**src/rtl/mem_bus_ctrl_pkg.sv**
```systemverilog
// rtl/mem_bus_ctrl_pkg.sv - shared types and constants for the memory bus sequencer
package mem_bus_ctrl_pkg;

   localparam int unsigned ADDR_W = 64;
   localparam int unsigned DATA_W = 64;
   localparam int unsigned MASK_W = DATA_W / 8;
   localparam int unsigned CNT_W  = 16;

   localparam logic [MASK_W-1:0] RD_MASK = {MASK_W{1'b1}};

   typedef enum logic [1:0] {
      ST_IDLE = 2'd0,
      ST_REQ  = 2'd1,
      ST_RSP  = 2'd2,
      ST_DONE = 2'd3
   } state_e;

   function automatic logic [ADDR_W-1:0] align_addr(input logic [ADDR_W-1:0] a);
      return {a[ADDR_W-1:3], 3'b000};
   endfunction

endpackage

```
**src/rtl/mem_bus_ctrl.sv**
```systemverilog
// rtl/mem_bus_ctrl.sv - single-outstanding memory transaction sequencer
// Issues one request per load/store, stalls until the response or timeout, then holds the result.
module mem_bus_ctrl
   import mem_bus_ctrl_pkg::*;
#(
   parameter int unsigned TIMEOUT = 255
) (
   input  logic              clk,
   input  logic              rst_n,
   input  logic              ex_valid,
   input  logic              ex_is_load,
   input  logic              ex_is_store,
   input  logic [ADDR_W-1:0] ex_addr,
   input  logic [DATA_W-1:0] ex_wr_data,
   input  logic [MASK_W-1:0] ex_byte_en,
   input  logic              ex_adv,
   input  logic              flush,
   output logic              mem_stall,
   output logic              mem_done,
   output logic              mem_err,
   output logic [DATA_W-1:0] mem_rd_data,
   output logic              bus_req_valid,
   input  logic              bus_req_ready,
   output logic [ADDR_W-1:0] bus_req_addr,
   output logic              bus_req_wen,
   output logic [DATA_W-1:0] bus_req_wdata,
   output logic [MASK_W-1:0] bus_req_wmask,
   input  logic              bus_rsp_valid,
   output logic              bus_rsp_ready,
   input  logic [DATA_W-1:0] bus_rsp_rdata,
   input  logic              bus_rsp_err
);

   localparam logic [CNT_W-1:0] TO_LAST = CNT_W'(TIMEOUT - 1);

   state_e            state_q, state_d;
   logic [ADDR_W-1:0] addr_q, addr_d;
   logic              wen_q, wen_d;
   logic [DATA_W-1:0] wdata_q, wdata_d;
   logic [MASK_W-1:0] wmask_q, wmask_d;
   logic              drop_q, drop_d;
   logic              err_q, err_d;
   logic [CNT_W-1:0]  cnt_q, cnt_d;
   logic [DATA_W-1:0] rd_data_q, rd_data_d;

   logic do_load, do_store, op;

   // A store with no lanes enabled is a no-op; load+store together counts as a store.
   assign do_store = ex_is_store & (|ex_byte_en);
   assign do_load  = ex_is_load & ~ex_is_store;
   assign op       = ex_valid & ~flush & (do_load | do_store);

   always_comb begin
      state_d       = state_q;
      addr_d        = addr_q;
      wen_d         = wen_q;
      wdata_d       = wdata_q;
      wmask_d       = wmask_q;
      drop_d        = drop_q;
      err_d         = err_q;
      cnt_d         = cnt_q;
      rd_data_d     = rd_data_q;
      mem_stall     = 1'b0;
      bus_req_valid = 1'b0;
      bus_rsp_ready = 1'b0;

      unique case (state_q)
         ST_IDLE: begin
            mem_stall = op;
            if (op) begin
               addr_d  = align_addr(ex_addr);
               wen_d   = ex_is_store;
               wdata_d = ex_is_store ? ex_wr_data : '0;
               wmask_d = ex_is_store ? ex_byte_en : RD_MASK;
               drop_d  = 1'b0;
               err_d   = 1'b0;
               state_d = ST_REQ;
            end
         end
         ST_REQ: begin
            mem_stall     = 1'b1;
            bus_req_valid = 1'b1;
            if (flush) drop_d = 1'b1;
            if (bus_req_ready) begin
               cnt_d   = '0;
               state_d = ST_RSP;
            end
         end
         ST_RSP: begin
            mem_stall     = 1'b1;
            bus_rsp_ready = 1'b1;
            if (flush) drop_d = 1'b1;
            if (bus_rsp_valid) begin
               if (!wen_q) rd_data_d = bus_rsp_rdata;
               err_d   = bus_rsp_err;
               state_d = ST_DONE;
            end else if (cnt_q == TO_LAST) begin
               err_d     = 1'b1;
               rd_data_d = '0;
               state_d   = ST_DONE;
            end else begin
               cnt_d = cnt_q + 1'b1;
            end
         end
         ST_DONE: begin
            // A squashed transaction has nobody waiting for it, so leave without ex_adv.
            if (drop_q || ex_adv || flush) state_d = ST_IDLE;
         end
         default: state_d = ST_IDLE;
      endcase
   end

   always_ff @(posedge clk or negedge rst_n) begin
      if (!rst_n) begin
         state_q <= ST_IDLE;
         drop_q  <= 1'b0;
         err_q   <= 1'b0;
         cnt_q   <= '0;
      end else begin
         state_q <= state_d;
         drop_q  <= drop_d;
         err_q   <= err_d;
         cnt_q   <= cnt_d;
      end
   end

   always_ff @(posedge clk or negedge rst_n) begin
      if (!rst_n) begin
         addr_q    <= '0;
         wen_q     <= 1'b0;
         wdata_q   <= '0;
         wmask_q   <= '0;
         rd_data_q <= '0;
      end else begin
         addr_q    <= addr_d;
         wen_q     <= wen_d;
         wdata_q   <= wdata_d;
         wmask_q   <= wmask_d;
         rd_data_q <= rd_data_d;
      end
   end

   assign bus_req_addr  = addr_q;
   assign bus_req_wen   = wen_q;
   assign bus_req_wdata = wdata_q;
   assign bus_req_wmask = wmask_q;
   assign mem_rd_data   = rd_data_q;
   assign mem_done      = (state_q == ST_DONE) & ~drop_q;
   assign mem_err       = (state_q == ST_DONE) & err_q & ~drop_q;

endmodule

```
**config.mk**
```make
export PLATFORM = ihp-sg13g2
export DESIGN_NAME = mem_bus_ctrl
export DESIGN_NICKNAME = d
export VERILOG_FILES = /design/src/rtl/mem_bus_ctrl_pkg.sv /design/src/rtl/mem_bus_ctrl.sv
export SDC_FILE = /design/constraint.sdc
export NUM_CORES = 1
export LEC_CHECK = 0
export ABC_AREA = 1
export BUFFER_PORTS_ARGS = -buffer_cell sg13g2_buf_2
export CORE_ASPECT_RATIO = 0.7
export CORE_MARGIN = 20
export CORE_UTILIZATION = 45
export DETAILED_ROUTE_END_ITERATION = 12
export GPL_ROUTABILITY_DRIVEN = 0
export GPL_TIMING_DRIVEN = 0
export HOLD_SLACK_MARGIN = 0.12
export PLACE_DENSITY = 0.9
export SLEW_MARGIN = 15
export SYNTH_ARGS = -nofsm -noshare
export SYNTH_HDL_FRONTEND = slang
export SYNTH_SLANG_ARGS = --single-unit
```
**constraint.sdc**
```tcl
create_clock -name clk -period 1.7 [get_ports clk]
set_input_delay 0.51 -clock clk [delete_from_list [all_inputs] [get_ports clk]]
set_output_delay 0.51 -clock clk [all_outputs]
set_load 0.01 [all_outputs]
```
# [Yosys cells after proc, flatten, opt, wreduce, memory -nomap -nowiden]
# Cells that the tools add are included.
[word_totals] inputBits=210 ff_bits=218
[op_classes] bitwise=11 n_mux=24 add_sub_neg=1 reduce_logical=15 eq_ne=12
[op_table] cell="$mux 64" count=4
[op_table] cell="$mux 16" count=3
[op_table] cell="$pmux 16 s2" count=1
[op_table] cell="$add 16x1->16 const B" count=1
[op_table] cell="$eq 16x8->1 const B" count=1
[op_table] cell="$ne 2x2->1 const B" count=6
[op_table] cell="$mux 2" count=5
[op_table] cell="$reduce_and 3->1" count=3
[op_table] cell="$mux 8" count=1
[op_table] cell="$pmux 2 s4" count=1
[op_table] cell="$reduce_and 4->1" count=2
[op_table] cell="$reduce_bool 2->1" count=4
[op_table] cell="$reduce_or 8->1" count=1
[op_table] cell="$and 1x1->1" count=7
[op_table] cell="$mux 1" count=6
[op_table] cell="$pmux 1 s2" count=3
[op_table] cell="$eq 2x2->1 const B" count=2
[op_table] cell="$ne 3x3->1 const B" count=1
[op_table] cell="$not 1->1" count=3
[op_table] cell="$eq 2x1->1 const B" count=1
[op_table] cell="$logic_not 2->1" count=1
[op_table] cell="$logic_or 1x1->1" count=2
[op_table] cell="$ne 2x1->1 const B" count=1
[op_table] cell="$reduce_and 2->1" count=1
[op_table] cell="other kinds (2)" count=2

# [Longest topological paths before layout]
# Gate-level depths: netlist of the first run.
[depth] ltp_word=6 ltp_mapped=13

# [Least setup slack after synthesis of the first run]
# No wires, ideal clock.
[synth_path] kind="input -> output" start="input port ex_byte_en[2]" end="output port mem_stall" stages=7 setup_slack_ns=-0.005 t_required_ns=1.190 n_path_buf=3 arrival_ns=1.195 cell_sequence="nor4_1 > nand3_1 > nand3_1 > buf_2 > buf_4 > buf_2 > nand2_1"
[synth_between] elab_chain_len=5
[synth_lines] element="from (decl)" line_no="mem_bus_ctrl.sv:15" source="input logic [MASK_W-1:0] ex_byte_en,"
[synth_lines] element="$reduce_or 8->1" line_no="mem_bus_ctrl.sv:49" source="assign do_store = ex_is_store & (|ex_byte_en);"
[synth_lines] element="$and 1x1->1" line_no="mem_bus_ctrl.sv:49"
[synth_lines] element="$or 1x1->1" line_no="mem_bus_ctrl.sv:51" source="assign op = ex_valid & ~flush & (do_load | do_store);"
[synth_lines] element="$and 1x1->1" line_no="mem_bus_ctrl.sv:51"
[synth_lines] element="$pmux 1 s2" line_no="mem_bus_ctrl.sv:67" source="unique case (state_q)"
[synth_lines] element="to (decl)" line_no="mem_bus_ctrl.sv:18" source="output logic mem_stall,"
# Every way passes these cells.

# [Worst setup path in the final report of the first run]
[layout_path] start="input port ex_byte_en[1]" end="output port mem_stall"
# Same word-level chain as after synthesis.

==> results of run 1 <==
==> metrics by stage <==
stage	setup WS (ns)	cells	power, mW	utilization [%]	setup TNS, ns
5_1_grt	-0.1816	1404	21.19	62.61	-1.207
3_5_place_dp	-0.8239	1361	16.16	57.90	-66.45
4_1_cts	-0.2106	1401	20.42	62.57	-0.2106
2_1_floorplan	0.007867	871	13.23	-	0
6_report	-0.09317	1404	20.41	62.61	-0.09317
3_3_place_gp	-1.714	1280	15.85	56.30	-345.08
==> sequential cells by signal (all words and copies together), names as in the netlist <==
register	cells
bus_req_wen	1
state_q	2
bus_req_wdata	64
bus_req_addr	61
bus_req_wmask	8
drop_q	1
err_q	1
cnt_q	16
mem_rd_data	64
==> tightest hold or removal path, stage by stage (launching register included) <==
cell and delay [ns]:
dfrbpq_1 0.17, inv_1 0.03, o21ai_1 0.05
==> metal layers <==
metal   part of all wire, %  track usage [%]  up-vias
Metal1                    -                -     4043
Metal2                   52            25.78     3820
Metal3                   45            17.29      187
Metal4                  3.5           0.5039        0
Metal5                    0                0        -
==> area by class of cell <==
cell class              count  area [um2]  share of cell area [%]
flip-flops and latches    218       10680                   46.44
multi-input cells         435        4431                   19.27
clock buffers              34        1433                   6.233
plain buffers              49       985.2                   4.284
repair buffers            499        4527                   19.69
inverters                 166       918.1                   3.992
tie cells                   3       21.77                 0.09468
==> cells by family (layout without fill, tap and decap cells) <==
kind of cell,count (synthesis),in the layout,share of synthesized area (%)
AOI/OAI and AO/OA,158,158,8.626
xor gates and xnor gates,1,1,0.08564
buffers and inverters,215,748,10.92
DFF,218,218,63.01
muxes,61,61,6.530
other,1,3,0.04282
and+or+nand+nor,215,215,10.79
==> final timing paths <==
kind	startpoint	endpoint	slack (ns)	depth (start not counted)
hold reg to reg	mem_rd_data[48]$_DFFE_PN0P_	mem_rd_data[48]$_DFFE_PN0P_	0.29	2
setup reg to reg	cnt_q[1]$_DFFE_PN0P_	mem_rd_data[44]$_DFFE_PN0P_	0.13	14
min in group asynchronous	rst_n	bus_req_wmask[5]$_DFFE_PN0P_	0.81	3
hold / removal	mem_rd_data[48]$_DFFE_PN0P_	mem_rd_data[48]$_DFFE_PN0P_	0.29	2
setup / recovery	ex_byte_en[1]	mem_stall	-0.09	9
max in group asynchronous	rst_n	mem_rd_data[56]$_DFFE_PN0P_	0.13	6
==> layout by cell type, fill, tap and decap left out <==
master    Yosys  layout
nand2_1      80      79
nor4_2        0       1
nand3_1      72      72
nand2b_1      1       1
buf_1         9      71
inv_2         4       5
mux2_1       61      61
nor4_1        2       1
nor3_2        3       3
nand2_2      10      11
inv_4         1       1
buf_2        14     443
nor2b_1       8       8
buf_8        13      21
nor3_1        8       8
dfrbpq_1    218     218
inv_1       161     160
o21ai_1     136     136
xnor2_1       1       1
nor2b_2       1       1
nor2_2        3       4
nand2b_2      1       1
nor2_1       22      21
a22oi_1       7       7
a21o_1        3       3
tielo         1       3
buf_16        8      40
a21oi_2       1       1
a21oi_1      11      11
and2_1        1       1
nand4_1       3       3
buf_4         5       7
==> synthesized netlist by cell type <==
master | number | area share, %
nor2_1 | 22 | 0.94
a21oi_1 | 11 | 0.59
nor2b_1 | 8 | 0.43
dfrbpq_1 | 218 | 63
inv_1 | 161 | 5.2
a21oi_2 | 1 | 0.086
nand3_1 | 72 | 3.9
tielo | 1 | 0.043
nor3_2 | 3 | 0.29
nor2_2 | 3 | 0.19
nand4_1 | 3 | 0.19
o21ai_1 | 136 | 7.3
a22oi_1 | 7 | 0.45
buf_1 | 9 | 0.39
nand2b_1 | 1 | 0.054
mux2_1 | 61 | 6.5
nor4_1 | 2 | 0.13
nand2b_2 | 1 | 0.086
inv_2 | 4 | 0.17
nor2b_2 | 1 | 0.075
buf_16 | 8 | 2.1
inv_4 | 1 | 0.064
buf_2 | 14 | 0.75
nor3_1 | 8 | 0.43
nand2_1 | 80 | 3.4
a21o_1 | 3 | 0.22
xnor2_1 | 1 | 0.086
nand2_2 | 10 | 0.64
buf_8 | 13 | 1.8
buf_4 | 5 | 0.43
and2_1 | 1 | 0.054
==> power groups by stage <==
stage          Combinational, mW  Clock [mW]  Sequential [mW]
6_report                    5.25        4.13             11.0
5_1_grt                     5.67        4.33             11.2
4_1_cts                     5.26        4.15             11.0
3_5_place_dp                5.15           0             11.0
3_3_place_gp                4.87           0             11.0
2_1_floorplan               1.88           0             11.3
==> timing repair <==
action / in CTS / in global routing
gates resized for setup: 31 / 20
endpoints found under the setup margin: 91 / 128
pin swaps: 2 / 7
hold buffers: 0 / 0
hold endpoints to repair: 0 / 0
setup buffers: 6 / 5
==> impl_metrics.yaml, run 1 <==
status:
  status: "complete, but fails checks"
  violations: "negative setup slack"
clocking:
  clk_pin_slew_ns: 0.02
  tritoncts: "done"
  cts.htree.levels: 2
  cts_buffers: 33
  cts_root_buf: "buf_8"
  clkLatencyLatePin_ns: 0.30
  cts_max_path_buffers: 3
  clock_sink_count: 218
pwr:
  power_density_nw_per_um2: 887.5
  switchingPower_mw: 4.940
  power_leakage_nw: 1062
  comb_power_share_pct: 25.7
  p_clk_share_pct: 20.3
  peakVddDrop_mv: 9.489
  p_int_mw: 15.47
  switching_share_pct: 24.21
  p_seq_share_pct: 54.0
synthesis:
  synth_seq_area_share_pct: 63.01
  syn_inst: 869
  syn_area_per_cell_um2: 19.51
  ys_types: 31
  ys_ff_latch: 218
  yosysWarnings: 1
  syn_area_um2: 16950
global_routing:
  grt_pass1_vias: 8489
  grt_first_pass_wirelength_um: 67420
  track_usage_pct: 10.68
  grt_max_degree: 11
  antenna_found_initial: 0
  overflow: 0
setup_path:
  cp.arrival_ns: 1.28
  critPathLaunchType: "primary input"
  critPathRequiredTime_ns: 1.19
  cp.buffers_inverters: 5
  critPathTopFamily: "buffers and inverters"
  crit_slowest_cell: "nor4_2"
  critPathMaxFanout: 3
  path_cells: "buf_16 -> nor4_2 -> nand3_1 -> nand3_1 -> buf_4 -> buf_8 -> buf_16 -> nand2_2 -> buf_8"
  endpoint_kind: "output port"
  crit_type: "in2out"
  crit_path_max_incr_delay_ns: 0.14
timing:
  fmax_mhz: 557.7
  clock_skew_ns: 0.004761
  rsz0062_at_grt: "true"
  hold_viol_final: 0
  setup_viol: 1
  whs_ns: 0.2942
  fin_ws_ns: -0.09317
  min_period_ns: 1.793
  period_share_pct: 105.5
  drv_fanout: 0
  worst_pin_slew_ns: 0.2640
  finalMaxSlewViolations: 0
  max_slew_margin_pct: 89.47
drt:
  ant_nets: 0
  viasPerCell: 5.734
  drtIter0Drc: 413
  vias: 8050
  routed_wl_um: 46480
  drt-metal2-wl_um: 24080
  metal4WireLength_um: 1630
  drc_errors: 0
  firstDrtPassIters: 4
  wl_metal3_um: 20770
  routedWlPerCell_um: 33.10
finish:
  fill_cells: 1748
  drive_gt1_share_pct: 38.39
  antenna_cells: 0
  area_growth_pct: 35.67
  fin_area_um2: 23000
  nNetsFinal: 1615
die:
  core-area_um2: 36730
  fp.dieW_um: 272.0
  ios: 416
  die-area_um2: 55040
  die_h_um: 202.4
  num_rows: 42
  taps: 0
  initial_utilization_pct: 46.15
min_path:
  worstHoldPathType: "reg2reg"
place:
  place_area_um2: 21270
  dp_hpwl_um: 37730
  port_buffers: 409
job:
  max_cap_violations: 0
Power figures use the tool's default switching activity.
==> run 2, diff against run 1 <==
--- a/config.mk
+++ b/config.mk
@@ -5,7 +5,6 @@
 export SDC_FILE = /design/constraint.sdc
 export NUM_CORES = 1
 export LEC_CHECK = 0
-export ABC_AREA = 1
 export BUFFER_PORTS_ARGS = -buffer_cell sg13g2_buf_2
 export CORE_ASPECT_RATIO = 0.7
 export CORE_MARGIN = 20
@@ -14,7 +13,7 @@
 export GPL_ROUTABILITY_DRIVEN = 0
 export GPL_TIMING_DRIVEN = 0
 export HOLD_SLACK_MARGIN = 0.12
-export PLACE_DENSITY = 0.9
+export PLACE_DENSITY = 0.89
 export SLEW_MARGIN = 15
 export SYNTH_ARGS = -nofsm -noshare
 export SYNTH_HDL_FRONTEND = slang
==> run 2 against run 1 <==
  * The flow still finishes with violations (negative setup slack)
  * Critical path depth decreased by 2
  * Synthesized area rose by 2.5%
  * Sequential power about the same
  * Via count decreased by 2.3%
  * Sequential share of layout area down 1.2 points
  * Cell area rose by 2.6%
  * Setup slack better by 0.038 ns
  * Combinational power is 4.6% lower
  * First-iteration DRC count down 12%
  * Clock power about the same
  * Critical path type unchanged
  * Critical endpoint unchanged
  * Largest cell class unchanged
  * Largest power group unchanged
==> impl_metrics.yaml, run 2 <==
clocking:
  cts_max_path_buffers: 3
  clk_pin_slew_ns: 0.03
  cts.htree.levels: 2
  cts_buffers: 33
  tritoncts: "done"
  cts_hold_repair.buffers: 0
  cts_root_buf: "buf_8"
  clkLatencyLatePin_ns: 0.30
  clock_sink_count: 218
synthesis:
  synth_common_cells: "218 x dfrbpq_1, 136 x mux2_1, 136 x nand2_1"
  yosysWarnings: 1
  synth.largest_area_cell: "dfrbpq_1"
  yosys.area.top_type_share_pct: 61.46
  ys_types: 36
  ys.flop_type: "dfrbpq_1"
  ys_ff_latch: 218
  synth_seq_area_share_pct: 61.46
  syn_area_um2: 17380
  yosysMostFrequentCell: "dfrbpq_1"
  syn_inst: 784
  syn_area_per_cell_um2: 22.16
  ys_top_cells_by_area: "dfrbpq_1 61%, mux2_1 14%, nand2_1 5.7%, a21oi_1 3.7%, and2_1 3.5%"
die:
  core-area_um2: 37190
  fp.dieW_um: 274.9
  ios: 416
  num_rows: 42
  die-area_um2: 56190
  die_h_um: 204.4
  taps: 0
  initial_utilization_pct: 46.73
timing:
  hold_viol_final: 0
  finalMaxSlewViolations: 0
  max_slew_margin_pct: 89.88
  whs_ns: 0.2930
  clock_skew_ns: 0.01397
  fmax_mhz: 569.7
  fin_ws_ns: -0.05523
  period_share_pct: 103.2
  setup_viol: 3
  rsz0062_at_grt: "true"
  min_period_ns: 1.755
  drv_fanout: 0
  finalSetupTns_ns: -0.1046
  worst_pin_slew_ns: 0.2538
drt:
  ant_nets: 0
  routed_wl_um: 46630
  viasPerCell: 5.896
  firstDrtPassIters: 4
  drc_errors: 0
  drtIter0Drc: 365
  routedWlPerCell_um: 34.96
  vias: 7865
global_routing:
  antenna_found_initial: 0
  grt_pass1_vias: 8272
  overflow: 0
  track_usage_pct: 10.44
  grt_first_pass_wirelength_um: 66740
  grt_max_degree: 9
pwr:
  power_leakage_nw: 1062
  p_clk_share_pct: 20.7
  switching_share_pct: 22.84
  switchingPower_mw: 4.553
  p_total_mw: 19.93
  p_seq_share_pct: 54.2
  p_int_mw: 15.38
  power_density_nw_per_um2: 844.5
  peakVddDrop_mv: 17.52
  comb_power_share_pct: 25.1
place:
  dp_hpwl_um: 37710
  dp.cells: 1280
  port_buffers: 409
  place_ws_ns: -1.484
finish:
  fill_cells: 1739
  nNetsFinal: 1545
  fin_cells: 1334
  area_growth_pct: 35.83
  mostFrequentLayoutCell: "buf_2"
  final_cell_mix: "426 x buf_2, 218 x dfrbpq_1, 136 x mux2_1"
  drive_gt1_share_pct: 38.38
  antenna_cells: 0
setup_path:
  critPathRequiredTime_ns: 1.19
  endpoint_kind: "output port"
  critPathMaxFanout: 2
  crit_type: "in2out"
  critPathLaunchType: "primary input"
  cp.arrival_ns: 1.25
job:
  max_cap_violations: 0
min_path:
  worstHoldPathType: "reg2reg"
status:
  status: "complete, but fails checks"
  violations: "negative setup slack"
## run 2: cell count changes in the layout (fill, tap and decap cells not counted), moves of 58 or more
| cell | delta |
|---|---|
| and2_1 | +66 |
| o21ai_1 | -123 |
| a21oi_1 | +58 |
| inv_1 | -150 |
| nand3_1 | -65 |
| mux2_1 | +75 |
## run 2: worst paths after layout
check | from | endpoint | slack, ns | cells after the start
min reg2reg | mem_rd_data[54]$_DFFE_PN0P_ | mem_rd_data[54]$_DFFE_PN0P_ | 0.29 | 2
min in group asynchronous | rst_n | bus_req_wdata[62]$_DFFE_PN0P_ | 0.79 | 3
max in group asynchronous | rst_n | mem_rd_data[55]$_DFFE_PN0P_ | 0.13 | 6
max reg2reg | cnt_q[10]$_DFFE_PN0P_ | mem_rd_data[36]$_DFFE_PN0P_ | 0.09 | 8
max | ex_byte_en[0] | mem_stall | -0.06 | 7
min | mem_rd_data[54]$_DFFE_PN0P_ | mem_rd_data[54]$_DFFE_PN0P_ | 0.29 | 2
## run 2: area by class of cell
cell class / count / area, um2 / share of cell area [%]
Sequential cell: 218 / 10680 / 45.25
Clock buffer: 34 / 1433 / 6.073
Tie cell: 3 / 21.77 / 0.09225
Multi-Input combinational cell: 500 / 5692 / 24.12
Inverter: 11 / 72.58 / 0.3075
Timing Repair Buffer: 514 / 4710 / 19.96
Buffer: 54 / 992.5 / 4.205
## run 2: what timing repair did
action                                 4_1_cts  5_1_grt
setup buffers                               17        3
endpoints found under the hold margin        0        0
setup endpoints to repair                  182      105
resized for setup                           27       21
pin swaps                                    5        5
## run 2: power by group through the flow
| stage | clock (mW) | combinational, mW | sequential, mW |
|---|---|---|---|
| 2_1_floorplan | 0 | 1.90 | 11.1 |
| 3_3_place_gp | 0 | 4.71 | 10.8 |
| 3_5_place_dp | 0 | 4.95 | 10.8 |
| 4_1_cts | 4.15 | 4.99 | 10.8 |
| 5_1_grt | 4.32 | 5.38 | 11.0 |
| 6_report | 4.13 | 5.01 | 10.8 |
## run 2: routing by layer
| metal | track usage [%] | up-vias | wire, um |
|---|---|---|---|
| Metal5 | 0 | - | 24 |
| Metal4 | 0.1775 | 2 | 1277 |
| Metal3 | 16.90 | 200 | 20750 |
| Metal2 | 25.66 | 3735 | 24580 |
| Metal1 | - | 3928 | - |
## run 2: critical path, stage by stage
cell,delay [ns]
buf_2,0.06
nor3_1,0.17
nand3b_1,0.16
buf_2,0.12
a21oi_2,0.07
a21oi_2,0.04
buf_2,0.10
## run 2: cell families after synthesis
kind of cell	Yosys count	synth area share, %
AND/OR/NAND/NOR	271	13.24
buffers and inverters	65	5.952
flip-flops	218	61.46
multiplexers	136	14.20
AO/OA/AOI/OAI	89	4.772
other	1	0.04177
XOR/XNOR	4	0.3341
## run 2: stage by stage
stage                     util [%]  cell area (um2)
after floorplan                  -            17390
after global placement       56.74            21100
after detailed placement     58.40            21720
after CTS                    63.01            23430
after global routing         63.47            23600
final                        63.47            23600
==> run 3, diff against run 2 <==
--- a/config.mk
+++ b/config.mk
@@ -10,11 +10,10 @@
 export CORE_MARGIN = 20
 export CORE_UTILIZATION = 45
 export DETAILED_ROUTE_END_ITERATION = 12
-export GPL_ROUTABILITY_DRIVEN = 0
 export GPL_TIMING_DRIVEN = 0
 export HOLD_SLACK_MARGIN = 0.12
 export PLACE_DENSITY = 0.89
-export SLEW_MARGIN = 15
+export SLEW_MARGIN = 20
 export SYNTH_ARGS = -nofsm -noshare
 export SYNTH_HDL_FRONTEND = slang
 export SYNTH_SLANG_ARGS = --single-unit
==> constraint.sdc (replaced) <==
create_clock -name clk -period 1.7 [get_ports clk]
set_input_delay 0 -clock clk [delete_from_list [all_inputs] [get_ports clk]]
set_output_delay 0 -clock clk [all_outputs]
set_load 0.01 [all_outputs]
==> run 3 against run 2 <==
  * The run now ends clean
  * Sequential share of layout area down 5.2 points
  * Fmax increased by 6.3%
  * Total power up 4.2%
  * Routed wire length grew 27%
  * Cell area grew 13%
  * Clock skew up 0.0013 ns
  * Critical endpoint is now mem_rd_data[18]$_DFFE_PN0P_
==> impl_metrics.yaml, run 3 (synthesis results as in run 2) <==
setup_path:
  crit_path_max_incr_delay_ns: 0.19
  crit_type: "reg2reg"
  crit_slowest_cell: "buf_1"
  cp.buffers_inverters: 6
  critical_path.most_common_cell: "buf_2"
  r2r_start: "state_q[0]$_DFFE_PN0P_"
  critPathLaunchType: "register"
  endpoint_kind: "register"
  cp.arrival_ns: 1.81
  worstSetupStartpoint: "state_q[0]$_DFFE_PN0P_"
  path_cells: "buf_8 -> nand2b_2 -> buf_8 -> nor3_1 -> buf_2 -> buf_2 -> buf_2 -> buf_1 -> nand2_1 -> a21oi_1"
  critPathTopFamily: "buffers and inverters"
  critPathMaxFanout: 8
  critPathRequiredTime_ns: 1.85
place:
  place_area_um2: 21720
  routabilityCongestion: 0.6488
  dp_hpwl_um: 37710
  port_buffers: 409
drt:
  drtIter0Drc: 793
  routedWlPerCell_um: 38.66
  wl_metal3_um: 23430
  ant_nets: 0
  routed_wl_um: 58990
  metal4WireLength_um: 4212
  firstDrtPassIters: 5
  drt-metal2-wl_um: 31310
  vias: 9462
  drc_errors: 0
  viasPerCell: 6.201
global_routing:
  track_usage_pct: 13.01
  grt_first_pass_wirelength_um: 82270
  antenna_found_initial: 0
  grt_pass1_vias: 9516
  overflow: 0
  grt_max_degree: 9
pwr:
  p_int_mw: 15.69
  peakVddDrop_mv: 15.02
  switchingPower_mw: 5.083
  p_seq_share_pct: 52.6
  p_clk_share_pct: 20.4
  switching_share_pct: 24.47
  power_density_nw_per_um2: 777.9
  comb_power_share_pct: 27.0
  power_leakage_nw: 960.3
timing:
  min_period_ns: 1.652
  max_slew_margin_pct: 85.34
  clock_skew_ns: 0.01527
  worst_pin_slew_ns: 0.3675
  hold_viol_final: 0
  period_share_pct: 97.15
  fmax_mhz: 605.5
  whs_ns: 0.2029
  drv_fanout: 0
  finalMaxSlewViolations: 0
  setup_viol: 0
finish:
  drive_gt1_share_pct: 33.16
  antenna_cells: 0
  area_growth_pct: 53.64
  mostFrequentLayoutCell: "buf_2"
  fill_cells: 1415
  fin_area_um2: 26700
  final_cell_mix: "430 x buf_2, 218 x dfrbpq_1, 210 x dlygate4sd3_1"
  nNetsFinal: 1737
clocking:
  clkLatencyLatePin_ns: 0.31
  cts_buffers: 33
  cts.htree.levels: 2
  tritoncts: "done"
  cts_root_buf: "buf_8"
  cts_max_path_buffers: 3
  clock_sink_count: 218
  clk_pin_slew_ns: 0.03
min_path:
  min_from: "ex_valid"
  worstHoldPathType: "in2reg"
die:
  die-area_um2: 56190
  die_h_um: 204.4
  ios: 416
  initial_utilization_pct: 46.73
  core-area_um2: 37190
  num_rows: 42
  fp.dieW_um: 274.9
  taps: 0
job:
  max_cap_violations: 0
status:
  status: "completed"
==> run 3: changes by cell type in the layout (fill, tap and decap cells not counted), moves of 2 or more <==
cell | previous run | this run
buf_1 | 102 | 85
a21oi_2 | 3 | 1
a21oi_1 | 69 | 71
dlygate4sd3_1 | 0 | 210
buf_8 | 28 | 26
buf_2 | 426 | 430
buf_16 | 39 | 35
==> run 3: worst paths after layout <==
path | depth (start not counted) | endpoint | slack [ns]
min in group asynchronous | 3 | bus_req_wdata[62]$_DFFE_PN0P_ | 0.29
max | 10 | mem_rd_data[18]$_DFFE_PN0P_ | 0.05
min | 7 | bus_req_addr[5]$_DFFE_PN0P_ | 0.20
min reg2reg | 2 | mem_rd_data[12]$_DFFE_PN0P_ | 0.30
max reg2reg | 10 | mem_rd_data[18]$_DFFE_PN0P_ | 0.05
max in group asynchronous | 6 | bus_req_wmask[0]$_DFFE_PN0P_ | 0.56
==> run 3: metal layers <==
layer   up-vias  track usage [%]  share of wire (%)
Metal3      537            18.37                 40
Metal2     4616            34.08                 53
Metal4        7            1.536                7.1
Metal5        -                0              0.073
Metal1     4302                -                  -
==> run 3: what timing repair did <==
action,4_1_cts,5_1_grt
gates resized for setup,13,18
setup buffers,0,2
endpoints found under the setup margin,157,88
hold buffers,210,0
pin swaps,0,3
hold endpoints to repair,208,0
==> run 3: power groups by stage <==
| stage | Sequential [mW] | Combinational [mW] | Clock (mW) |
|---|---|---|---|
| floorplan | 11.1 | 1.90 | 0 |
| global placement | 10.8 | 4.71 | 0 |
| detailed placement | 10.8 | 4.95 | 0 |
| CTS | 10.8 | 5.35 | 4.15 |
| global route | 11.1 | 5.98 | 4.39 |
| finish | 10.9 | 5.62 | 4.24 |
==> run 3: final cells by class <==
type | instances | area [um2] | area share (%)
tie cells | 3 | 21.77 | 0.08155
plain buffers | 54 | 963.4 | 3.609
repair buffers | 706 | 7867 | 29.47
multi-input cells | 500 | 5659 | 21.20
inverters | 11 | 72.58 | 0.2718
flip-flops and latches | 218 | 10680 | 40.00
clock buffers | 34 | 1433 | 5.369
==> run 3: stage by stage <==
step	setup TNS [ns]	utilization (%)	setup slack (ns)	total power, mW	instances
finish	0	71.79	0.04838	20.77	1526
global route	-0.04074	71.79	-0.03148	21.42	1526
CTS	0	71.57	0.01619	20.29	1524
detailed placement	-67.49	58.40	-0.9736	15.77	1280
global placement	-238.38	56.74	-1.187	15.49	1195
floorplan	0	-	0.6096	13.01	786
==> run 3: tightest hold or removal path, delay by kind of cell <==
kind	cells	cell delay, ns
buffers and inverters	4	0.26
AND/OR/NAND/NOR	2	0.10
multiplexers	1	0.09
